`config.mk`:
```
export PLATFORM = asap7
export DESIGN_NAME = alu_iter
export DESIGN_NICKNAME = d
export VERILOG_FILES = /design/src/rtl/alu_iter.sv
export SDC_FILE = /design/constraint.sdc
export NUM_CORES = 1
export LEC_CHECK = 0
export ABC_AREA = 1
export BUFFER_PORTS_ARGS = -buffer_cell BUFx2_ASAP7_75t_R
export CAP_MARGIN = 40
export CORE_ASPECT_RATIO = 1.4
export CORE_MARGIN = 0.75
export CORE_UTILIZATION = 50
export CORNER = BC
export CTS_CLUSTER_SIZE = 16
export DETAILED_ROUTE_END_ITERATION = 8
export PLACE_DENSITY = 0.78
export SETUP_SLACK_MARGIN = 30.0
export SYNTH_ARGS = -nofsm -noshare
export SYNTH_HDL_FRONTEND = slang
export SYNTH_SLANG_ARGS = --single-unit
```
`constraint.sdc`:
```
# times in ps, capacitances in fF
create_clock -name clk -period 450 [get_ports clk]
set_input_delay 22.5 -clock clk [delete_from_list [all_inputs] [get_ports clk]]
set_output_delay 22.5 -clock clk [all_outputs]
set_load 2 [all_outputs]
```
`src/rtl/alu_iter.sv`:
```
// Multi-cycle RV32I-style math/branch ALU with an iterative shifter (SHIFT_STEP bits per cycle).
// Define ALU_MUL_EN to add op 01001 = MUL (shift-add, one multiplier bit per cycle, XLEN cycles).
module alu_iter #(
    parameter int unsigned XLEN       = 32,
    parameter int unsigned SHIFT_STEP = 1
) (
    input  logic            clk,
    input  logic            reset_n,
    input  logic            available,
    input  logic [4:0]      op,
    input  logic [XLEN-1:0] in_a,
    input  logic [XLEN-1:0] in_b,
    output logic [XLEN-1:0] out,
    output logic            busy,
    output logic            done,
    output logic            fault
);
    localparam int unsigned SHW = $clog2(XLEN);
    localparam int unsigned CW  = SHW + 1;

    localparam logic [4:0] OP_ADD  = 5'b00000;
    localparam logic [4:0] OP_SUB  = 5'b01000;
    localparam logic [4:0] OP_SLL  = 5'b00001;
    localparam logic [4:0] OP_SRL  = 5'b00101;
    localparam logic [4:0] OP_SRA  = 5'b01101;
    localparam logic [4:0] OP_SLT  = 5'b00010;
    localparam logic [4:0] OP_SLTU = 5'b00011;
    localparam logic [4:0] OP_XOR  = 5'b00100;
    localparam logic [4:0] OP_OR   = 5'b00110;
    localparam logic [4:0] OP_AND  = 5'b00111;
    localparam logic [4:0] OP_BEQ  = 5'b10000;
    localparam logic [4:0] OP_BNE  = 5'b10001;
    localparam logic [4:0] OP_BLT  = 5'b10100;
    localparam logic [4:0] OP_BGE  = 5'b10101;
    localparam logic [4:0] OP_BLTU = 5'b10110;
    localparam logic [4:0] OP_BGEU = 5'b10111;
`ifdef ALU_MUL_EN
    localparam logic [4:0] OP_MUL  = 5'b01001;
`endif

    typedef enum logic [1:0] {S_IDLE, S_EXEC, S_DONE} state_t;

    state_t          state_q, state_d;
    logic [4:0]      op_q, op_d;
    logic [XLEN-1:0] a_q, a_d, b_q, b_d, out_q, out_d;
    logic [CW-1:0]   cnt_q, cnt_d;
    logic            fault_q, fault_d;
`ifdef ALU_MUL_EN
    logic [XLEN-1:0] acc_q, acc_d;
    logic            is_mul;
`endif

    logic            is_shift, invalid, lt_s, lt_u, eq;
    logic [CW-1:0]   step_amt;
    logic [XLEN-1:0] add_x, add_y, sum, shifted, result;
    logic            add_cin;

    always_comb begin
        is_shift = (op_q == OP_SLL) || (op_q == OP_SRL) || (op_q == OP_SRA);
        invalid  = 1'b1;
`ifdef ALU_MUL_EN
        is_mul   = 1'b0;
`endif
        case (op_q)
            OP_ADD, OP_SUB, OP_SLL, OP_SRL, OP_SRA, OP_SLT, OP_SLTU, OP_XOR,
            OP_OR, OP_AND, OP_BEQ, OP_BNE, OP_BLT, OP_BGE, OP_BLTU, OP_BGEU: invalid = 1'b0;
`ifdef ALU_MUL_EN
            OP_MUL: begin
                invalid = 1'b0;
                is_mul  = 1'b1;
            end
`endif
            default: invalid = 1'b1;
        endcase
    end

    // Single adder shared by ADD/SUB and the multiplier's accumulate step.
    always_comb begin
        add_x   = a_q;
        add_y   = b_q;
        add_cin = 1'b0;
        if (op_q == OP_SUB) begin
            add_y   = ~b_q;
            add_cin = 1'b1;
        end
`ifdef ALU_MUL_EN
        if (is_mul) begin
            add_x = acc_q;
            add_y = a_q;
        end
`endif
        sum = add_x + add_y + {{(XLEN-1){1'b0}}, add_cin};
    end

    always_comb begin
        step_amt = (cnt_q < CW'(SHIFT_STEP)) ? cnt_q : CW'(SHIFT_STEP);
        case (op_q)
            OP_SLL:  shifted = a_q << step_amt;
            OP_SRL:  shifted = a_q >> step_amt;
            OP_SRA:  shifted = $unsigned($signed(a_q) >>> step_amt);
            default: shifted = a_q;
        endcase
    end

    always_comb begin
        eq     = (a_q == b_q);
        lt_s   = ($signed(a_q) < $signed(b_q));
        lt_u   = (a_q < b_q);
        result = '0;
        case (op_q)
            OP_ADD, OP_SUB: result = sum;
            OP_XOR:         result = a_q ^ b_q;
            OP_OR:          result = a_q | b_q;
            OP_AND:         result = a_q & b_q;
            OP_SLT, OP_BLT: result[0] = lt_s;
            OP_SLTU,
            OP_BLTU:        result[0] = lt_u;
            OP_BEQ:         result[0] = eq;
            OP_BNE:         result[0] = ~eq;
            OP_BGE:         result[0] = ~lt_s;
            OP_BGEU:        result[0] = ~lt_u;
            default:        result = '0;
        endcase
    end

    always_comb begin
        state_d = state_q;
        op_d    = op_q;
        a_d     = a_q;
        b_d     = b_q;
        cnt_d   = cnt_q;
        out_d   = out_q;
        fault_d = fault_q;
`ifdef ALU_MUL_EN
        acc_d   = acc_q;
`endif
        case (state_q)
            S_IDLE: begin
                if (available) begin
                    op_d    = op;
                    a_d     = in_a;
                    b_d     = in_b;
                    cnt_d   = {1'b0, in_b[SHW-1:0]};
`ifdef ALU_MUL_EN
                    acc_d   = '0;
                    if (op == OP_MUL) cnt_d = CW'(XLEN);
`endif
                    state_d = S_EXEC;
                end
            end
            S_EXEC: begin
                if (!available) begin
                    state_d = S_IDLE;
                end else if (is_shift) begin
                    // A zero shift amount gives step_amt=0, so it completes on the first edge.
                    a_d   = shifted;
                    cnt_d = cnt_q - step_amt;
                    if (cnt_q == step_amt) begin
                        out_d   = shifted;
                        fault_d = 1'b0;
                        state_d = S_DONE;
                    end
                end
`ifdef ALU_MUL_EN
                else if (is_mul) begin
                    if (b_q[0]) acc_d = sum;
                    a_d   = a_q << 1;
                    b_d   = b_q >> 1;
                    cnt_d = cnt_q - 1'b1;
                    if (cnt_q == CW'(1)) begin
                        out_d   = b_q[0] ? sum : acc_q;
                        fault_d = 1'b0;
                        state_d = S_DONE;
                    end
                end
`endif
                else begin
                    if (!invalid) out_d = result;
                    fault_d = invalid;
                    state_d = S_DONE;
                end
            end
            S_DONE: begin
                if (!available) begin
                    fault_d = 1'b0;
                    state_d = S_IDLE;
                end
            end
            default: state_d = S_IDLE;
        endcase
    end

    always_ff @(posedge clk or negedge reset_n) begin
        if (!reset_n) begin
            state_q <= S_IDLE;
            op_q    <= '0;
            a_q     <= '0;
            b_q     <= '0;
            cnt_q   <= '0;
            out_q   <= '0;
            fault_q <= 1'b0;
`ifdef ALU_MUL_EN
            acc_q   <= '0;
`endif
        end else begin
            state_q <= state_d;
            op_q    <= op_d;
            a_q     <= a_d;
            b_q     <= b_d;
            cnt_q   <= cnt_d;
            out_q   <= out_d;
            fault_q <= fault_d;
`ifdef ALU_MUL_EN
            acc_q   <= acc_d;
`endif
        end
    end

    assign out   = out_q;
    assign busy  = (state_q == S_EXEC);
    assign done  = (state_q == S_DONE);
    assign fault = fault_q;

endmodule

```
# --- Word level (Yosys, flattened, before mapping) ---
# Memory sizes are Yosys's and may differ from the RTL's.
# Index checks and enable logic that the tools add are counted.
classes:
  add_sub_neg: 3
  order_cmp: 3
  eq_ne: 27
  n_shift: 3
  n_mux: 28
  bitwise_logic: 7
  reduce_logical: 14
op_table:
  columns: ["operator", "count"]
  rows:
  - ["$mux W32", 7]
  - ["$pmux W31 S4", 1]
  - ["$pmux W32 S3", 1]
  - ["$lt A32 B32 Y1", 2]
  - ["$pmux W32 S2", 1]
  - ["$add A32 B1 Y32", 1]
  - ["$add A32 B32 Y32", 1]
  - ["$and A32 B32 Y32", 1]
  - ["$eq A32 B32 Y1", 1]
  - ["$not A32 Y32", 1]
  - ["$or A32 B32 Y32", 1]
  - ["$shl A32 B6 Y32", 1]
  - ["$shr A32 B6 Y32", 1]
  - ["$sshr A32 B6 Y32", 1]
  - ["$xor A32 B32 Y32", 1]
  - ["$eq A5 B5 Y1 const B", 6]
  - ["$mux W6", 4]
  - ["$eq A5 B3 Y1 const B", 4]
  - ["$pmux W6 S2", 1]
  - ["$reduce_and A4 Y1", 3]
  - ["$eq A5 B2 Y1 const B", 2]
  - ["$eq A5 B4 Y1 const B", 2]
  - ["$mux W2", 5]
  - ["$pmux W1 S10", 1]
  - ["other kinds (21)", 35]
totals:
  reg_bits: 110
  rom_bits: 32
  out_inout_bits: 35
  wordCells: 93
  memories: 1
mem_list:
  columns: ["memory", "depth", "width", "rd", "rd_ports_with_merged_regs", "write_ports", "line_no", "text"]
  rows:
  - ["(name not given)", 32, 1, 1, 0, 0, "64", "case (op_q)"]

# --- Logic depth before layout (Yosys ltp) ---
# Gate-level depths: netlist (run 1).
logic_depth:
  word_depth: 7
  depth_mapped: 18

# --- Least setup slack after synthesis (run 1) ---
# OpenSTA, ideal clock, no wires.
synth_timing:
  kind: "register to register"
  start: "register op_q[3]"
  end: "register out_q[22], in the netlist out[22]"
  arrival_ps: 338.5
  path_slack_ps: 96.4
  stages_incl_launch_ff: 16
  synth_period_minus_slack_ps: 353.6
  path_cell_list: "DFFASRHQNx1 > INVx3 > NAND2x2 > NOR2x2 > BUFx2 > AO21x1 > INVx1 > FAx1 > INVx1 > NOR3x1 > OAI21x1 > NAND2x1 > AND2x2 > OAI21x1 > NAND2x1 > AOI21x1"
synth_via:
  elab_chain_len: 7
  word_cells_on_any_way: 24
synth_rtl:
  columns: ["element", "line_no", "text"]
  rows:
  - ["start: declaration", "44", "logic [4:0] op_q, op_d;"]
  - ["start signal: assignment", "207", "op_q <= op_d;"]
  - ["$eq A5 B4 Y1", "82, 110", null]
  - ["$mux W32", "82", "if (op_q == OP_SUB) begin"]
  - ["$add A32 B32 Y32", "92", "sum = add_x + add_y + {{(XLEN-1){1'b0}}, add_cin};"]
  - ["$add A32 B1 Y32", "92", null]
  - ["$pmux W31 S4", "110", "case (op_q)"]
  - ["$mux W32", "178", "if (!invalid) out_d = result;"]
  - ["$mux W32", "154", "end else if (is_shift) begin"]
  - ["end signal: assignment", "211", "out_q <= out_d;"]
  - ["end: declaration", "45", "logic [XLEN-1:0] a_q, a_d, b_q, b_d, out_q, out_d;"]
# Several ways; a longest one is shown, not always the timed one. The select of a mux whose other input is x is not followed.
# A chain may end at the register's enable or synchronous reset.

# --- Worst setup path in the final report (run 1) ---
layout_timing:
  start: "register op_q[3]"
  end: "register out_q[31], in the netlist out[31]"
# Same word-level chain as after synthesis.

==> results of run 1 <==
==> path summary, 6_finish.rpt <==
check / from / end / slack, ps
min in group clk: in_b[1] / b_q[1]$_DFFE_PN0P_ / 3
max in group asynchronous: reset_n / b_q[13]$_DFFE_PN0P_ / 344
hold reg to reg: cnt_q[5]$_DFFE_PN0P_ / cnt_q[5]$_DFFE_PN0P_ / 40
setup / recovery: op_q[3]$_DFFE_PN0P_ / out[31]$_DFFE_PN0P_ / 42
hold / removal: reset_n / b_q[26]$_DFFE_PN0P_ / 0.4
setup reg to reg: op_q[3]$_DFFE_PN0P_ / out[31]$_DFFE_PN0P_ / 42
==> metrics by stage <==
| stage | area [um^2] | setup WS [ps] | power [mW] | hold slack, ps |
|---|---|---|---|---|
| final | 218 | 41.7 | 5.31 | 0.353 |
| after global routing | 218 | 39.3 | 5.48 | 0.480 |
| after CTS | 217 | 54.9 | 5.26 | 0.0185 |
| after detailed placement | 212 | 55.3 | 4.99 | 39.2 |
| after global placement | 212 | 60.7 | 4.93 | 38.9 |
| after floorplan | 206 | 96.4 | 4.52 | 5.60 |
==> logic make-up (layout without fill, tap and decap cells) <==
family                   after synthesis  count (layout)  synth area share
flip-flops                           110             110             0.207
XOR/XNOR                              36              36            0.0287
other                                  1             110          0.000217
adder cells (fa/ha/maj)               11              11           0.00753
AND/OR/NAND/NOR                      595             595             0.303
buffers and inverters                359             424            0.0999
AO/OA/AOI/OAI                        659             659             0.353
==> power breakdown <==
group	switching [mW]	internal, mW	total (mW)	leakage (nW)
Combinational	2.67	1.42	4.08	101
Sequential	0.326	0.637	0.963	12.7
Clock	0.145	0.119	0.263	2.05
==> routing by layer <==
metal  track usage  up-vias  wire length, um  part of all wire
M7               0        -                0                 0
M6         0.00494        0               10            0.0018
M5          0.0455        6              220             0.041
M4          0.0311      175              706              0.13
M3           0.303     1349             2780              0.51
M2           0.305     9145             1690              0.31
M1               -     6183                -                 -
==> placed cells by master (no fill, tap or decap), types with 11 or more instances in the layout <==
master	Yosys	layout
INVx1	228	228
AO21x1	218	218
NAND2x1	216	216
AOI21x1	184	184
OAI21x1	148	148
BUFx2	111	143
NOR2x1	133	132
DFFASRHQNx1	110	110
TIEHIx1	1	110
NOR3x1	71	71
AND3x1	69	69
OA21x2	35	35
OA211x2	35	35
NAND3x1	27	27
BUFx3	10	26
XOR2x2	24	24
AND2x2	18	18
NAND2x2	14	14
AND5x1	13	13
AO221x1	13	13
XNOR2x2	12	12
AOI22x1	12	12
BUFx8	0	11
==> critical path, stage by stage (launching register included) <==
cell	delay, ps
DFFASRHQNx1	61
INVx3	16
NAND2x2	16
BUFx3	46
NOR3x1	41
OAI21x1	26
NAND2x1	23
NOR2x1	24
NAND2x1	20
OAI21x1	26
AOI21x1	22
OAI21x1	14
AOI21x1	9
NAND2x1	16
AOI21x1	8
==> area by class of cell <==
class / count / area share
Multi-Input combinational cell: 1301 / 0.640
Sequential cell: 110 / 0.191
Timing Repair Buffer: 178 / 0.0652
Inverter: 230 / 0.0463
Tap cell: 174 / 0.0233
Tie cell: 110 / 0.0221
Clock buffer: 11 / 0.00882
Clock inverter: 5 / 0.00314
==> flip-flops by register name (all words and copies together), names as in the netlist <==
signal / cells
op_q: 5
fault: 1
out: 32
b_q: 32
cnt_q: 6
state_q: 2
a_q: 32
==> synth_stat cells (2+ instances only) <==
library cell,number
INVx1,228
NOR3x1,71
AND5x1,13
AO32x1,2
AOI21x1,184
NAND3x1,27
NOR2x1,133
AOI22x1,12
AO21x1,218
AND3x1,69
OA21x2,35
AOI221x1,2
AND4x1,10
OAI22x1,6
BUFx6f,4
BUFx3,10
AO221x1,13
XNOR2x2,12
OAI21x1,148
XOR2x2,24
DFFASRHQNx1,110
AND2x2,18
NAND2x2,14
BUFx2,111
OR2x2,6
AO22x1,3
OA211x2,35
NOR2x2,5
OR3x1,10
NAND2x1,216
BUFx4f,4
MAJx2,10
==> repair_timing <==
action / in CTS / in global routing
setup endpoints to repair: 0 / 1
gates resized for setup: 0 / 0
hold endpoints to repair: 37 / 1
hold buffers: 36 / 1
setup buffers: 0 / 3
==> impl_metrics.ini, run 1 <==
[status]
status = finished clean

[layout]
area_delta_synth_final_pct = 8.30
layout-drive-gt1-share = 0.184
insertedDiodeCount = 0
multi_input_area_um2 = 140
finalNetCount = 2013
layoutNonFillerInstCount = 2119
seq_area_um2 = 41.7
post-route-util = 0.548
fill_cells = 2120

[sta]
fin_crit_sh = 0.907
hold_viol_final = 0
maxSlewHeadroom = 0.427
setup_violations = 0
period_needed_ps = 408
worst_pin_slew_ps = 184
fin_tns_setup_ps = 0
fin_skew_ps = 3.68
rsz0062_at_grt = false
finalMaxSlewViolations = 0
timing.fmax_ghz = 2.45

[detailed_routing]
vias = 16900
drtIter0Drc = 334
viasPerCell = 7.96
ant_nets = 0
drc = 0
wl_per_cell_um = 2.56
dr.pass1.iters = 4
drt-total-wl_um = 5420

[global_route]
grt_pass1_vias = 15500
grt_overflow = 0
track_usage = 0.142
grt_max_degree = 45
grt_pass1_wl_um = 8280

[clock_tree]
root_buffer = BUFx8
clk_path_buf_depth = 2
cts.sinks = 110
path_clk_slew_ps = 18
cts_tree = built
clock_latency_ps = 46
numCtsBuffers = 9
htree_levels = 3

[logic_synthesis]
yosysWarnings = 1
ys_seq_area_frac = 0.207
yosys_most_used_dff = DFFASRHQNx1
yosysTopAreaCell = DFFASRHQNx1
syn_inst = 1771
synth_area_leaders = DFFASRHQNx1 21%, AOI21x1 11%, AO21x1 9.5%, NAND2x1 9.4%, OAI21x1 8.6%
syn_area_um2 = 201
yosysUniqueCellTypes = 40
synth_area_per_cell_um2 = 0.114
ys_ff_latch = 110
ys_async_sr_fraction = 1.00
synth_top_area_frac = 0.207

[setup_path]
arrival_ps = 449
crit_path_start_kind = flip-flop
critPathRequiredTime_ps = 491
critical_path.max_fanout = 36
worst_setup_path_end_kind = flip-flop
reg2reg_depth = 14
crit_type = reg -> reg

[die]
die_w_um = 18.5
dieArea_um2 = 466
core_um2 = 398
ioPinCount = 107
fp.dieH_um = 25.2
start_util = 0.506
row_count = 87

[pwr]
p_per_area_mw_per_mm2 = 24300
ir_drop_mv = 5.54
power_leakage_nw = 116

[place]
dp_cells = 2062
dp_hpwl_um = 4270
portBuffers = 106
place_congestion = 0.655

[run]
maxCapViolCount = 0

[min_path]
worstHoldPathType = in -> async
No activity file was read; power rests on OpenSTA's default activity.
==> run 2, diff against run 1 <==
--- a/config.mk
+++ b/config.mk
@@ -15,6 +15,7 @@
 export CTS_CLUSTER_SIZE = 16
 export DETAILED_ROUTE_END_ITERATION = 8
 export PLACE_DENSITY = 0.78
+export REMOVE_ABC_BUFFERS = 1
 export SETUP_SLACK_MARGIN = 30.0
 export SYNTH_ARGS = -nofsm -noshare
 export SYNTH_HDL_FRONTEND = slang
==> run 2 against run 1 <==
Net effect:
- die area is the same
- design area barely moved
- clock-buffer cell count grew 3
- hold slack improved by 4.9 ps
- first-iteration DRC count is 3.9% lower
- power down 0.12%
- fmax rose by 0.74%
- core utilization about the same
- critical endpoint is now out[22]$_DFFE_PN0P_
- highest routed layer unchanged
==> impl_metrics.ini, run 2 (synthesis results as in run 1) <==
[setup_path]
r2r_slack_ps = 45
path_cells = INVx1 > NOR2x2 > BUFx6f > AOI21x1 > OAI21x1 > NAND2x1 > NOR2x1 > NAND2x1 > NOR2x1 > OAI21x1 > NAND2x1 > AND2x2 > OAI21x1 > NAND2x1 > AOI21x1
critPathRequiredTime_ps = 481
crit_family = simple AND/OR/NAND/NOR gates
crit_path_start_kind = flip-flop
crit_slowest_cell = DFFASRHQNx1
arrival_ps = 437
cp_common_cell = NAND2x1
critical_path.max_fanout = 35
crit_buf_inv = 2
crit_type = reg -> reg
critPathMaxStageDelay_ps = 74
worst_setup_path_end_kind = flip-flop

[clock_tree]
cts_resized = 0
htree_levels = 3
cts_setup_buffers = 0
cts_tree = built
clock_latency_ps = 47
root_buffer = BUFx8
clk_path_buf_depth = 2
path_clk_slew_ps = 18
numCtsBuffers = 9
cts.sinks = 110

[die]
dieArea_um2 = 466
row_count = 87
start_util = 0.506
core_um2 = 398
ioPinCount = 107
die_w_um = 18.5
fp.dieH_um = 25.2

[place]
dp_hpwl_um = 4090
place_congestion = 0.614
portBuffers = 106
pre_cts_slack_ps = 61.6

[global_route]
grt_max_degree = 48
grt_pass1_vias = 15300
grt_overflow = 0
track_usage = 0.139
grt_pass1_wl_um = 8150

[sta]
finalMaxSlewViolations = 0
hold_viol_final = 0
period_needed_ps = 405
setup_ws_ps = 44.7
fin_crit_sh = 0.901
rsz0062_at_grt = false
setup_violations = 0
timing.fmax_ghz = 2.47
fin_skew_ps = 3.90
maxSlewHeadroom = 0.449
fin_tns_setup_ps = 0
worst_pin_slew_ps = 176

[detailed_routing]
vias = 16800
drtIter0Drc = 321
dr.pass1.iters = 4
ant_nets = 0
drt-total-wl_um = 5350
wl_per_cell_um = 2.52
wl_m4_um = 563
viasPerCell = 7.90
wl_m3_um = 2970
wl_m2_um = 1660
drc = 0

[pwr]
p_per_area_mw_per_mm2 = 24300
power_leakage_nw = 116
ir_drop_mv = 5.89

[layout]
post-route-util = 0.548
insertedDiodeCount = 0
layout_common_cells = 228 x INVx1, 218 x AO21x1, 216 x NAND2x1
area_delta_synth_final_pct = 8.39
final_common_cell = INVx1
finalNetCount = 2017
fill_cells = 2157
multi_input_area_um2 = 140
layout-drive-gt1-share = 0.185
seq_area_um2 = 41.7

[status]
status = finished clean

[min_path]
worstHoldPathType = in -> reg

[run]
maxCapViolCount = 0
-- run 2: cell count changes in the layout (fill, tap and decap cells not counted) --
cell and change:
BUFx2 +5, BUFx10 +2, BUFx6f +2, INVx5 -2, BUFx12f -1, BUFx3 -1
CKINVDCx5p33 -1
-- run 2: power by group --
part	switching [mW]	internal, mW	total, mW	leakage [nW]
Sequential	0.329	0.637	0.966	12.7
Combinational	2.65	1.42	4.07	101
Clock	0.133	0.134	0.266	2.10
-- run 2: cell type report --
class,instances,area share
Clock inverter,2,0.000735
Inverter,230,0.0463
Tap cell,174,0.0232
Tie cell,110,0.0220
Clock buffer,14,0.0106
Multi-Input combinational cell,1301,0.639
Sequential cell,110,0.191
Timing Repair Buffer,182,0.0667
-- run 2: worst register-to-register path: cells and delay by family, from the launching register on --
kind            cells  stage delay (ps)
compound gates      5               77
buf+inv             2               67
flops               1               74
simple gates        8              173
-- run 2: final timing paths --
| check | cells after the start | end | start |
|---|---|---|---|
| max in group asynchronous | 2 | b_q[12]$_DFFE_PN0P_ | reset_n |
| max | 15 | out[22]$_DFFE_PN0P_ | op_q[4]$_DFFE_PN0P_ |
| max reg2reg | 15 | out[22]$_DFFE_PN0P_ | op_q[4]$_DFFE_PN0P_ |
| min | 4 | cnt_q[4]$_DFFE_PN0P_ | in_b[4] |
| min reg2reg | 1 | cnt_q[5]$_DFFE_PN0P_ | cnt_q[5]$_DFFE_PN0P_ |
| min in group asynchronous | 1 | b_q[26]$_DFFE_PN0P_ | reset_n |
-- run 2: metal layers --
metal,vias up,track usage,part of all wire
M1,6191,-,-
M2,9256,0.290,0.31
M3,1208,0.322,0.56
M4,120,0.0224,0.11
M5,2,0.0311,0.026
M6,0,0,0.00094
M7,-,0,0
-- run 2: stage by stage --
stage	hold WS, ps	power [mW]	area, um^2	cells
CTS	1.95	5.26	218	2123
floorplan	5.60	4.37	196	1751
detailed placement	38.3	4.98	213	2067
global placement	37.9	4.93	213	2065
global route	4.00	5.47	218	2123
finish	5.30	5.30	218	2123
-- run 2: repair_timing --
action | in CTS | in global routing
setup endpoints to repair | 0 | 0
hold buffers | 40 | 0
endpoints found under the hold margin | 42 | 0
==> run 3, diff against run 2 <==
==> constraint.sdc (replaced) <==
# times in ps, capacitances in fF
create_clock -name clk -period 510 [get_ports clk]
set_input_delay 25.5 -clock clk [delete_from_list [all_inputs] [get_ports clk]]
set_output_delay 25.5 -clock clk [all_outputs]
set_load 2 [all_outputs]
==> run 3 against run 2 <==
Net effect:
- the flow now finishes with violations (hold timing)
- first-iteration DRC count fell by 15%
- clock-buffer cell count rose by 2
- hold slack got worse by 6.2 ps
- global-route usage is 0.22 points lower
- largest cell class unchanged
- via count fell by 0.73%
- die area is the same
- fmax shrank 8.8%
- critical path depth did not move
==> impl_metrics.ini, run 3 (synthesis results as in run 1) <==
[global_route]
grt_overflow = 0
grt_max_degree = 77
track_usage = 0.137
grt_pass1_vias = 15300
grt_pass1_wl_um = 8030

[detailed_routing]
drc = 0
wl_m3_um = 2860
vias = 16700
wl_per_cell_um = 2.51
viasPerCell = 7.94
wl_m4_um = 575
dr.pass1.iters = 4
drt-total-wl_um = 5270
drtIter0Drc = 272
wl_m2_um = 1640
ant_nets = 0

[setup_path]
crit_type = reg -> reg
cp.depth = 15
crit_slowest_cell = DFFASRHQNx1
crit_buf_inv = 3
critical_path.max_fanout = 56
path_cells = INVx1 > NOR2x2 > BUFx6f > AOI21x1 > OAI21x1 > NAND2x1 > NOR2x1 > NAND2x1 > NOR2x1 > AND2x2 > INVx1 > OAI21x1 > AOI21x1 > NAND2x1 > AOI21x1
critPathMaxStageDelay_ps = 74
crit_path_start_kind = flip-flop
crit_family = simple AND/OR/NAND/NOR gates
worst_setup_path_end_kind = flip-flop
arrival_ps = 475
critPathRequiredTime_ps = 540
reg2reg_depth = 15

[sta]
fin_crit_sh = 0.872
hold_viol_final = 3
period_needed_ps = 445
rsz0062_at_grt = false
timing.fmax_ghz = 2.25
fin_skew_ps = 4.34
hold-worst-slack_ps = -0.856
maxSlewHeadroom = 0.496
setup_ws_ps = 65.4
worst_pin_slew_ps = 161
finalMaxSlewViolations = 0
setup_violations = 0

[die]
start_util = 0.506
ioPinCount = 107
dieArea_um2 = 466
row_count = 87
core_um2 = 398
die_w_um = 18.5
fp.dieH_um = 25.2

[layout]
fill_cells = 2212
insertedDiodeCount = 0
final_common_cell = INVx1
layout_common_cells = 228 x INVx1, 218 x AO21x1, 216 x NAND2x1
layout-drive-gt1-share = 0.175
layoutNonFillerInstCount = 2098
area_delta_synth_final_pct = 7.62
finalNetCount = 1992

[clock_tree]
numCtsBuffers = 9
htree_levels = 3
cts.sinks = 110
cts_tree = built
root_buffer = BUFx8
clock_latency_ps = 46
path_clk_slew_ps = 17
clk_path_buf_depth = 2

[pwr]
ir_drop_mv = 5.30
p_per_area_mw_per_mm2 = 21600
power_leakage_nw = 115
fin_total_pwr_mw = 4.68

[place]
dp_hpwl_um = 3970
place_congestion = 0.612
portBuffers = 106
dp_cells = 2055
pre_cts_slack_ps = 84.6

[min_path]
worstHoldPathType = in -> async

[run]
maxCapViolCount = 0

[status]
violations = hold timing
status = finished with violations
==> run 3: cell types whose count changed in the layout (fill, tap and decap cells not counted), sizes merged <==
| cell | previous run | this run |
|---|---|---|
| BUF | 196 | 173 |
| INV | 232 | 230 |
==> run 3: cell type report <==
cell class	count	area, um^2	share of cell area
multi-input combinational	1301	140	0.644
sequential	110	41.7	0.192
timing repair buffer	157	12.5	0.0575
inverter	230	10.1	0.0466
tap	174	5.07	0.0234
tie	110	4.81	0.0222
clock buffer	16	2.99	0.0138
==> run 3: routing by layer <==
layer / share of wire / GRT usage
M2: 0.31 / 0.281
M3: 0.54 / 0.312
M4: 0.11 / 0.0257
M5: 0.035 / 0.0375
M6: 0 / 0
M7: 0 / 0
==> run 3: final timing paths <==
| kind | startpoint | end | slack (ps) |
|---|---|---|---|
| min in group clk | in_b[18] | b_q[18]$_DFFE_PN0P_ | 2 |
| hold / removal | reset_n | a_q[26]$_DFFE_PN0P_ | -0.9 |
| max in group asynchronous | reset_n | b_q[10]$_DFFE_PN0P_ | 407 |
| setup / recovery | op_q[4]$_DFFE_PN0P_ | out[27]$_DFFE_PN0P_ | 65 |
| hold reg to reg | cnt_q[5]$_DFFE_PN0P_ | cnt_q[5]$_DFFE_PN0P_ | 38 |
| setup reg to reg | op_q[4]$_DFFE_PN0P_ | out[27]$_DFFE_PN0P_ | 65 |
==> run 3: repair_timing <==
item | 4_1_cts | 5_1_grt
hold endpoints to repair | 24 | 3
setup buffers | 0 | 0
gates resized for setup | 0 | 0
hold buffers | 24 | 3
==> run 3: worst register-to-register path: stages, from the launching register on <==
cell         delay (ps)
DFFASRHQNx1          74
INVx1                38
NOR2x2               17
BUFx6f               29
AOI21x1              79
OAI21x1              18
NAND2x1              26
NOR2x1               28
NAND2x1              27
NOR2x1               22
AND2x2               23
INVx1                 8
OAI21x1               8
AOI21x1              11
NAND2x1              11
AOI21x1              10
==> run 3: per-stage QoR <==
step / cell area (um^2) / utilization / hold WS (ps) / TNS (ps)
2_1_floorplan: 196 / - / 8.60 / -2893
3_3_place_gp: 211 / 0.530 / 37.3 / 0
3_5_place_dp: 212 / 0.532 / 37.9 / 0
4_1_cts: 217 / 0.544 / 0.0543 / 0
5_1_grt: 217 / 0.544 / 0.0735 / 0
6_report: 217 / 0.544 / -0.856 / 0
==> run 3: where the power goes <==
part | switching (mW) | leakage (nW) | internal (mW)
Clock | 0.115 | 2.71 | 0.157
Sequential | 0.289 | 12.7 | 0.562
Combinational | 2.32 | 99.7 | 1.23
Total | 2.73 | 115 | 1.95
